$ cat config.mk
export PLATFORM = ihp-sg13g2
export DESIGN_NAME = sysclk_gen
export DESIGN_NICKNAME = d
export VERILOG_FILES = /design/src/rtl/sysclk_gen.sv
export SDC_FILE = /design/constraint.sdc
export NUM_CORES = 1
export LEC_CHECK = 0
export ABC_AREA = 1
export BUFFER_PORTS_ARGS = -buffer_cell sg13g2_buf_2
export CELL_PAD_IN_SITES_DETAIL_PLACEMENT = 0
export CELL_PAD_IN_SITES_GLOBAL_PLACEMENT = 1
export CORE_MARGIN = 35
export CORE_UTILIZATION = 32
export DETAILED_ROUTE_END_ITERATION = 16
export PLACE_DENSITY_LB_ADDON = 0.08
export SETUP_SLACK_MARGIN = 0.1
export SLEW_MARGIN = 20
export SYNTH_ARGS = -nofsm -noshare
export SYNTH_HDL_FRONTEND = slang
export SYNTH_SLANG_ARGS = --single-unit
$ cat constraint.sdc
create_clock -name clk -period 6.6 [get_ports clk]
set_input_delay 0 -clock clk [delete_from_list [all_inputs] [get_ports clk]]
set_output_delay 0 -clock clk [all_outputs]
set_load 0.02 [all_outputs]
$ cat src/rtl/sysclk_gen.sv
// sysclk_gen - programmable system-clock generator.
//
// Divides the board clock by a run-time programmable divisor to produce
// `sysclk` (high for floor(div/2) cycles, then low) and a one-cycle `tick`
// enable aligned with each sysclk rising edge. The clock can free-run, be
// halted at a period boundary, or be single-stepped one period per step
// edge. Emitted periods are counted in `period_cnt`.
//
// Ports:
//   clk        board clock, all state on its rising edge
//   rst        asynchronous active-high reset
//   div_in     new divisor value (clk cycles per sysclk period)
//   div_load   one-cycle strobe capturing div_in
//   mode       0 = free run, 1 = single-step
//   step       step request, rising edge counts (pre-synchronised)
//   halt       level, stops sysclk at the next period boundary
//   sysclk     divided clock
//   tick       one-clk pulse at each sysclk rising edge
//   running    1 while the clock is producing periods
//   period_cnt number of ticks emitted, wraps at 2^32
module sysclk_gen #(
  parameter int CNT_W       = 32,
  parameter int DEFAULT_DIV = 100000,
  parameter int DIV_MIN     = 2
) (
  input  logic             clk,
  input  logic             rst,
  input  logic [CNT_W-1:0] div_in,
  input  logic             div_load,
  input  logic             mode,
  input  logic             step,
  input  logic             halt,
  output logic             sysclk,
  output logic             tick,
  output logic             running,
  output logic [31:0]      period_cnt
);

  localparam logic [CNT_W-1:0] DIV_DEF = CNT_W'(DEFAULT_DIV);
  localparam logic [CNT_W-1:0] DIV_LO  = CNT_W'(DIV_MIN);

  typedef enum logic [1:0] {
    RUN    = 2'd0,
    HALTED = 2'd1,
    STEP   = 2'd2
  } st_t;

  st_t              st, st_nxt;
  logic [CNT_W-1:0] cnt, cnt_nxt;
  logic [CNT_W-1:0] div_cur, div_pend;
  logic             pend_v;
  logic             step_q;

  logic active, bnd, step_rise, apply;
  logic [CNT_W-1:0] div_clamped;

  // Everything visible outside is decoded from registers only.
  assign active    = (st != HALTED);
  assign bnd       = active & (cnt == div_cur - CNT_W'(1));
  assign step_rise = step & ~step_q;
  assign sysclk    = active & (cnt < (div_cur >> 1));
  assign tick      = active & (cnt == '0);
  assign running   = active;

  // A pending divisor only takes effect between periods, so a period is
  // never stretched or shortened by a load.
  assign apply       = pend_v & (bnd | (st == HALTED));
  assign div_clamped = (div_in < DIV_LO) ? DIV_LO : div_in;

  always_comb begin
    st_nxt  = st;
    cnt_nxt = cnt;
    case (st)
      RUN, STEP: begin
        if (bnd) begin
          cnt_nxt = '0;
          // A step period always ends halted; halt/mode only bite here,
          // at the boundary, so the period in flight completes.
          if (st == STEP || halt || mode) st_nxt = HALTED;
        end else begin
          cnt_nxt = cnt + CNT_W'(1);
        end
      end
      HALTED: begin
        cnt_nxt = '0;
        if (!halt) begin
          if (!mode)          st_nxt = RUN;
          else if (step_rise) st_nxt = STEP;
        end
      end
      default: begin
        st_nxt  = HALTED;
        cnt_nxt = '0;
      end
    endcase
  end

  always_ff @(posedge clk or posedge rst) begin
    if (rst) begin
      st      <= RUN;
      cnt     <= '0;
      step_q  <= 1'b0;
    end else begin
      st      <= st_nxt;
      cnt     <= cnt_nxt;
      step_q  <= step;
    end
  end

  // Divisor staging. A load in the same cycle as an apply wins the
  // pending slot, so it lands at the following boundary instead.
  always_ff @(posedge clk or posedge rst) begin
    if (rst) begin
      div_cur  <= DIV_DEF;
      div_pend <= DIV_DEF;
      pend_v   <= 1'b0;
    end else begin
      if (apply)    div_cur  <= div_pend;
      if (div_load) div_pend <= div_clamped;
      pend_v <= div_load | (pend_v & ~apply);
    end
  end

  always_ff @(posedge clk or posedge rst) begin
    if (rst) period_cnt <= '0;
    else     period_cnt <= period_cnt + 32'(tick);
  end

endmodule

### Word-level counts from Yosys, hierarchy flattened

Cells that the tools add are included.

* register bits: 132
* input bits: 38
* logic and storage cells: 45
* output and inout port bits: 35

* bitwise logic cells: 10
* $lt $le $gt $ge: 2
* multiplexer cells: 9
* reduce and logical (&&, ||, !) cells: 6
* equality and inequality tests: 8
* add/subtract/negate cells: 3

Operators by type and width (number)
* 32-bit two-way mux: 3
* 32-bit by 1-bit adder with 32-bit output: 1
* 32-bit by 1-bit adder with 32-bit output, second input constant: 1
* 32-bit equality test: 1
* 32-bit logical NOT: 1
* 32-bit by 2-bit less-than comparator with 1-bit output, second input constant: 1
* 32-bit by 31-bit less-than comparator with 1-bit output: 1
* 32-bit by 1-bit subtractor with 32-bit output, second input constant: 1
* 2-bit two-way mux: 5
* 1-bit bitwise AND: 6
* 2-bit inequality test, second input constant: 3
* 2-bit one-hot mux with 2 select lines: 1
* 4-bit AND reduction: 1
* 3-bit inequality test, second input constant: 1
* 2-bit by 1-bit equality test with 1-bit output, second input constant: 1
* 2-bit equality test, second input constant: 1
* 2-bit logical NOT: 1
* 1-bit logical OR: 2
* 2-bit by 1-bit inequality test with 1-bit output, second input constant: 1
* 1-bit inverter: 2
* 1-bit bitwise OR: 2
* 2-bit OR reduction: 1

### Longest topological paths before layout

Gate-level depths: netlist of run 1.

* depth after elaboration: 8
* mapped depth: 32
* mapped depth without buffers: 32

### Least setup slack after synthesis of run 1

Ideal clock, no wire load.

* path kind: flip-flop to flip-flop
* start point: register cnt[15]
* end point: register period_cnt[30]
* period minus slack after synthesis: 3.096 ns
* path buffers: 1
* required time: 6.480 ns
* cell stages (with the launch flop): 25
* setup slack: 3.504 ns
* setup time: 0.120 ns
* arrival time: 2.977 ns
* cells stage by stage: dfrbpq_1 -> buf_8 -> nor4_1 -> nand4_1 -> nor3_2 -> nand2_2 -> nor2b_1 -> nand3_1 -> nor2b_2 -> nand2_2 -> nor2b_1 -> nand2_1 -> nor2b_2 -> nand2_2 -> nor2_1 -> nand2_1 -> nor2_2 -> nand2_2 -> nor3_1 -> nand4_1 -> nor3_2 -> nand4_1 -> nor3_1 -> nand3_1 -> nand2_1

* longest elaborated chain between the ends: 3

RTL lines
* start, declared: line 49 `logic [CNT_W-1:0] cnt, cnt_nxt;`
* start signal, assigned: line 105 `cnt <= cnt_nxt;`
* 32-bit logical NOT: line 62 `assign tick = active & (cnt == '0);`
* 1-bit bitwise AND: line 62
* net tick: line 34 `output logic tick,`
* 32-bit by 1-bit adder with 32-bit output: line 126 `else period_cnt <= period_cnt + 32'(tick);`
* end signal, assigned: line 126
* end, declared: line 36 `output logic [31:0] period_cnt`

The timed path passes the listed nets, and every way through them passes these cells.
A chain may end at the register's enable or synchronous reset.

### Worst setup path in the final report of run 1

* start point: register div_cur[1]
* end point: register st[1]

* longest elaborated chain between the ends: 5

RTL lines
* start, declared: line 50 `logic [CNT_W-1:0] div_cur, div_pend;`
* start signal, assigned: line 118 `if (apply) div_cur <= div_pend;`
* 32-bit by 1-bit subtractor with 32-bit output: line 59 `assign bnd = active & (cnt == div_cur - CNT_W'(1));`
* 32-bit equality test: line 59
* 1-bit bitwise AND: line 59
* 2-bit inequality test (no line)
* 4-bit AND reduction (no line)
* end signal, assigned: line 104 `st <= st_nxt;`
* end, declared: line 48 `st_t st, st_nxt;`

Every way passes these cells.

==> results.tsv, run 1 <==
stage	metric	value	unit
status	status	finished with violations	
status	failing checks	max-fanout violations	
yosys	sequential area share after synthesis	48.8	%
sta	slew margin rel.	87.7	%
sta	fin worst setup slack	2580	ps
clock_network	CTS tree	done	
yosys	net count after synthesis	880	
clock_network	CTS sink count	132	
global_route	gr usage total	4.90	%
sta	count of final setup violators	0	
final_layout	Fillers	2591	
clock_network	Clock Latency Late Sink	370	ps
route	Starting DRT DRC Count	228	
final_layout	Util after Layout	39.3	%
place	GP Congestion	0.526	
sta	Hold Slack	47.2	ps
floorplan	row cnt	53	
yosys	Synth Instances	842	
sta	RSZ-0062 raised after global routing	false	
yosys	YS warnings	1	
worst_setup_path	delay-heaviest family, CP	simple AND/OR/NAND/NOR gates	
clock_network	CTS root buf	buf_8	
yosys	Synth top area share	48.8	%
clock_network	CTS Buf Count	49	
global_route	global route overflow	0	
worst_setup_path	critical path class	reg -> reg	
final_layout	nets	1059	
power_and_ir_drop	Leak Pwr	1630	nW
power_and_ir_drop	Comb pwr share	2.6	%
worst_setup_path	Worst Path Max Fanout	5	
yosys	Syn Area/Cell	15.7	sq um
floorplan	core area	40700	sq um
clock_network	clock slew at reported path FFs	20	ps
worst_setup_path	WP buf/inv	3	
sta	Slew Viols, Final	0	
yosys	post-synthesis cell type count	30	
floorplan	tap cells	0	
global_route	vias in the first global route	6408	
route	WL/cell	26.5	um
final_layout	commonest non-fill, non-tap cell in the layout	dfrbpq_1	
worst_setup_path	Worst EP required	6840	ps
yosys	Synth area leader	dfrbpq_1	
power_and_ir_drop	Clk pwr share	46.9	%
worst_setup_path	CP endpoint kind	flop	
sta	aggregate negative setup slack	0	ps
power_and_ir_drop	Sw Ratio	15.3	%
sta	max-fanout violation count	1	
worst_setup_path	Worst path slowest cell	dlygate4sd3_1	
global_route	initial antenna violation count	0	
sta	fin crit period	4020	ps
yosys	synth top area cells	dfrbpq_1 (49%), nand2_1 (7.1%), nand2_2 (6.1%), nand3_1 (4.8%), xnor2_1 (4.5%)	
route	DR vias/cell	5.74	
floorplan	Die Wd	273	um
global_route	first-pass GRT wire length	42.1	mm
yosys	synthesized cell area	13300	sq um
yosys	number of synthesized register bits	132	
sta	period utilization	60.9	%
worst_setup_path	Crit path arrival time	4260	ps
clock_network	H-tree levels	5	
place	Post-Place Setup Slack	2600	ps
worst_setup_path	CP peak stage delay	400	ps
place	dpl hpwl	21.6	mm
worst_setup_path	Setup crit start kind	flop	
clock_network	clk buf depth	3	
power_and_ir_drop	Pwr per Cell Area	137	nW/um^2
power_and_ir_drop	Reg power frac	50.5	%
sta	Fin. Hold Viols	0	
min_path	min-delay worst type	in -> reg	
final_layout	Area Growth Syn to Fin	20.5	%
final_layout	fraction of layout cells with a size suffix above 1	21.2	%
global_route	largest net degree at the start of global routing	17	
route	via count	5873	
job	# Max-Cap Violations	0	
worst_setup_path	crit path cell chain	nor2_2 > nand4_1 > nor3_2 > nand4_1 > nor3_2 > nand4_1 > nor3_2 > nand4_1 > nor3_2 > nand4_1 > nor3_2 > nand3_1 > inv_2 > nand2_2 > a21oi_1 > nand2_1 > nand2_1 > nand3_1 > nand2_1 > nand3_1 > dlygate4sd3_1 > nand2_1 > dlygate4sd3_1	
route	DR pass1 iterations	4	
route	DRC Markers	0	
power_and_ir_drop	VDD IR max	0.00259	V
sta	Worst Max-Slew Pin Slew	309	ps
power_and_ir_drop	Internal	0.00185	W
floorplan	I/O Pins	73	
power_and_ir_drop	Net Sw Power	0.000333	W
floorplan	Die Height	273	um
sta	Setup Skew	18.9	ps
route	ANT nets after route	0	
sta	Max Freq	249	MHz
place	input/output buffers	72	
final_layout	commonest non-fill, non-tap cells in the layout	dfrbpq_1 (132), nand2_1 (130), inv_1 (96)	
floorplan	Initial Util	32.6	%
route	routed wire length	27.1	mm
floorplan	die area	74800	sq um
final_layout	ANT cells	0	
==> per-stage QoR <==
stage,std cells,cell area (sq um),power (W)
2_1_floorplan,842,13300,0.00113
3_3_place_gp,928,13800,0.00115
3_5_place_dp,928,13800,0.00115
4_1_cts,1023,16000,0.00220
5_1_grt,1023,16000,0.00225
6_report,1023,16000,0.00218
==> flip-flops by register name (all words and copies together) (netlist names) <==
signal and count:
div_pend 32, period_cnt 32, div_cur 32, st 2
pend_v 1, cnt 32, step_q 1
==> repair_timing <==
item / CTS / global route
resized for setup: 0 / 0
endpoints found under the hold margin: 35 / 0
hold buffers: 42 / 0
setup buffers: 0 / 0
==> power groups by stage <==
stage | clock network, W | logic (W) | registers [W]
finish | 0.00102 | 0.0000560 | 0.00110
global route | 0.00108 | 0.0000610 | 0.00110
CTS | 0.00104 | 0.0000565 | 0.00110
detailed placement | 0 | 0.0000393 | 0.00111
global placement | 0 | 0.0000386 | 0.00111
floorplan | 0 | 0.0000218 | 0.00111
==> final timing paths <==
path | from | to | slack, ps | depth (start not counted)
max | div_cur[1] | st[1] | 2580 | 23
min | div_load | div_pend[15] | 50 | 4
max reg2reg | div_cur[1] | st[1] | 2580 | 23
min reg2reg | period_cnt[31] | period_cnt[31] | 280 | 1
max in group asynchronous | rst | div_pend[16] | 5900 | 5
min in group asynchronous | rst | period_cnt[19] | 100 | 3
==> cell usage after synthesis <==
master,instances
nor4_2,1
nor2b_2,3
inv_1,92
xor2_1,13
nand3_1,70
nor3_1,39
buf_1,8
nor2_2,8
nor2b_1,10
nand4_1,16
xnor2_1,41
a21oi_1,15
nand2_1,130
nor2_1,68
buf_4,3
a22oi_1,17
nor3_2,7
a21o_1,1
inv_2,3
buf_2,6
o21ai_1,18
nand2_2,74
or2_1,1
a221oi_1,2
nand3b_1,3
mux2_1,24
buf_8,13
nor4_1,17
dfrbpq_1,132
nand2b_1,7
==> per-layer routing <==
metal   wire length (um)  GRT usage (%)
Metal5                28              0
Metal4               199         0.0174
Metal3             12900           8.61
Metal2             13900           11.2
==> kinds of logic (layout without fill, tap and decap cells) <==
family | count (synthesis) | in the layout | share of synthesized area, %
buf+inv | 125 | 306 | 7.44
compound gates | 53 | 53 | 3.97
xor+xnor | 54 | 54 | 5.92
simple gates | 454 | 454 | 30.6
mux | 24 | 24 | 3.29
flops | 132 | 132 | 48.8
==> cell type report <==
cell class              count  area (sq um)  area share [%]
flip-flops and latches    132          6470            40.5
clock inverters             4          21.8           0.136
multi-input cells         585          5800            36.3
clock buffers              49          1500            9.42
repair buffers            158          1660            10.4
inverters                  95           523            3.27
==> worst register-to-register path, stage delays in order (launching register included) <==
cell and delay, ps:
dfrbpq_1 210, nor2_2 110, nand4_1 260, nor3_2 190, nand4_1 260, nor3_2 130, nand4_1 230, nor3_2 150
nand4_1 230, nor3_2 150, nand4_1 250, nor3_2 160, nand3_1 170, inv_2 60, nand2_2 50, a21oi_1 70
nand2_1 60, nand2_1 40, nand3_1 120, nand2_1 120, nand3_1 80, dlygate4sd3_1 400, nand2_1 40, dlygate4sd3_1 360
Note: power is estimated with default switching activity, not from simulation.
==> run 2: changes to the inputs <==
Clock period 6.6 ns to 3.8 ns, I/O delays scaled along.
==> run 2 against run 1 <==
Die area unchanged; via count increased by 2.5%; sequential power increased by 74%; design area increased by 3.0%; fmax increased by 16%; global-route usage increased by 0.10 points; clock-buffer cell count unchanged; critical path depth increased by 2; routed wire length increased by 3.3%; non-clock buffer count increased by 33; largest cell class unchanged; the flow still finishes with violations (max-fanout violations); setup slack got worse by 2200 ps; first-iteration DRC count increased by 14%.
==> results.tsv, run 2 (synthesis results as in run 1) <==
stage	metric	value	unit	change
floorplan	die area	74800	sq um	unchanged
final_layout	Util after Layout	40.4	%	+1.2 points
sta	fin crit period	3460	ps	-564 ps
route	routed wire length	28.0	mm	+3.3%
final_layout	commonest non-fill, non-tap cells in the layout	dfrbpq_1 (130), nand2_1 (129), inv_1 (96)		
min_path	min-delay worst type	in -> reg		
worst_setup_path	Crit path arrival time	3700	ps	-560 ps
floorplan	Die Wd	273	um	unchanged
final_layout	Area Growth Syn to Fin	24.1	%	
clock_network	CTS tree	done		
clock_network	H-tree levels	5		unchanged
sta	Max Freq	289	MHz	+16%
worst_setup_path	worst reg2reg path startpoint	div_cur[0]		
worst_setup_path	worst r2r path cells	25		+8.7%
sta	fin worst setup slack	342	ps	-2240 ps
power_and_ir_drop	PnR Total Power	0.00379	W	+74%
clock_network	CTS root buf	buf_8		
route	WL/cell	26.5	um	about the same
sta	count of final setup violators	0		unchanged
final_layout	nets	1092		+3.1%
place	input/output buffers	72		unchanged
clock_network	CTS Buf Count	49		unchanged
floorplan	core area	40700	sq um	unchanged
route	Metal3 wire len	13.2	mm	+2.4%
worst_setup_path	r2r endpoint	st[1]		
global_route	first-pass GRT wire length	43.0	mm	+2.0%
route	DR vias/cell	5.70		-0.70%
worst_setup_path	Worst path slowest cell	dlygate4sd3_1		
clock_network	Clock Latency Late Sink	370	ps	about the same
status	status	finished with violations		
clock_network	clk buf depth	3		unchanged
global_route	initial antenna violation count	0		unchanged
route	ANT nets after route	0		unchanged
final_layout	commonest non-fill, non-tap cell in the layout	dfrbpq_1		
sta	Slew Viols, Final	0		unchanged
status	failing checks	max-fanout violations		
power_and_ir_drop	VDD IR max	0.00932	V	+260%
worst_setup_path	Setup crit end	st[1]		
worst_setup_path	CP endpoint kind	flop		
global_route	gr usage total	5.00	%	+0.10 points
sta	max-fanout violation count	1		unchanged
worst_setup_path	Setup crit start kind	flop		
sta	Hold Slack	34.6	ps	-12.6 ps
place	Post-Place Setup Slack	163	ps	-2430 ps
sta	Setup Skew	7.28	ps	-11.6 ps
worst_setup_path	Worst EP required	4050	ps	-2790 ps
floorplan	I/O Pins	73		unchanged
floorplan	row cnt	53		unchanged
route	WL Metal4	160	um	-20%
place	GP Congestion	0.526		about the same
sta	RSZ-0062 raised after global routing	false		
global_route	global route overflow	0		unchanged
final_layout	ANT cells	0		unchanged
route	via count	6020		+2.5%
global_route	largest net degree at the start of global routing	17		unchanged
worst_setup_path	critical path class	reg -> reg		
worst_setup_path	Critical Path Source	div_cur[0]		
floorplan	Initial Util	32.6	%	unchanged
clock_network	clock slew at reported path FFs	20	ps	about the same
sta	period utilization	91.0	%	+30 points
worst_setup_path	CP peak stage delay	400	ps	about the same
floorplan	tap cells	0		unchanged
sta	aggregate negative setup slack	0	ps	unchanged
place	dpl hpwl	21.9	mm	+1.7%
power_and_ir_drop	Leak Pwr	1610	nW	-1.4%
job	# Max-Cap Violations	0		unchanged
floorplan	Die Height	273	um	unchanged
sta	slew margin rel.	88.0	%	+0.32 points
sta	Worst Max-Slew Pin Slew	301	ps	-8.03 ps
sta	Fin. Hold Viols	0		unchanged
clock_network	CTS sink count	132		unchanged
route	Starting DRT DRC Count	259		+14%
route	DR pass1 iterations	4		unchanged
route	Metal2 WL	14.6	mm	+4.7%
global_route	vias in the first global route	6345		-0.98%
route	DRC Markers	0		unchanged
worst_setup_path	Worst Path Max Fanout	4		-1
power_and_ir_drop	Pwr per Cell Area	230	nW/um^2	+69%
worst_setup_path	flop-to-flop setup slack	340	ps	-2240 ps
final_layout	fraction of layout cells with a size suffix above 1	23.9	%	+2.7 points
run 2: changes by cell type in the layout (fill, tap and decap cells not counted), moves of 4 or more:
cell	before	now
buf_1	44	60
buf_2	72	79
buf_4	0	6
buf_8	33	39
nor2_1	68	64
nor2_2	8	12
nor3_1	39	34
nor3_2	7	12
nor4_1	17	13
nor4_2	1	5
run 2: layer usage:
| layer | vias to the layer above | part of all wire (%) | global-route usage (%) |
|---|---|---|---|
| Metal4 | 2 | 0.57 | 0 |
| Metal1 | 3270 | - | - |
| Metal5 | - | 0.025 | 0 |
| Metal2 | 2703 | 52 | 11.5 |
| Metal3 | 45 | 47 | 8.72 |
run 2: worst min-delay path by stage:
stage / from / to / slack [ps] / cells past startpoint
5_1_grt: div_load / div_pend[7] / 40 / 3
4_1_cts: div_load / div_pend[5] / 10 / 3
2_1_floorplan: step / step_q / 30 / 0
6_report: div_load / div_pend[7] / 30 / 3
3_5_place_dp: step / step_q / 100 / 1
3_3_place_gp: step / step_q / 100 / 1
run 2: where the power goes:
part	switching (W)	internal, W
Sequential	0.0000117	0.00190
Combinational	0.0000413	0.0000548
Clock	0.000525	0.00125
run 2: stage by stage:
stage	instance area [sq um]	instances
2_1_floorplan	13300	842
3_3_place_gp	14000	940
3_5_place_dp	14000	940
4_1_cts	16200	1033
5_1_grt	16400	1056
6_report	16400	1056
run 2: critical path: cells and delay by family, from the launching register on:
family | cells | cell delay (ps)
and+or+nand+nor | 20 | 2330
buffers and inverters | 5 | 810
DFF | 1 | 200
run 2: area by class of cell:
cell class	instances	area, sq um
multi-input cells	585	5900
fillers	2576	24200
clock inverters	4	21.8
flip-flops and latches	132	6470
repair buffers	191	2030
inverters	95	523
clock buffers	49	1500
run 2: what timing repair did:
action                     in CTS  in global routing
hold buffers                   40                  0
hold endpoints to repair       35                  0
resized for setup               0                 17
setup buffers                   0                 23
setup endpoints to repair       0                 71
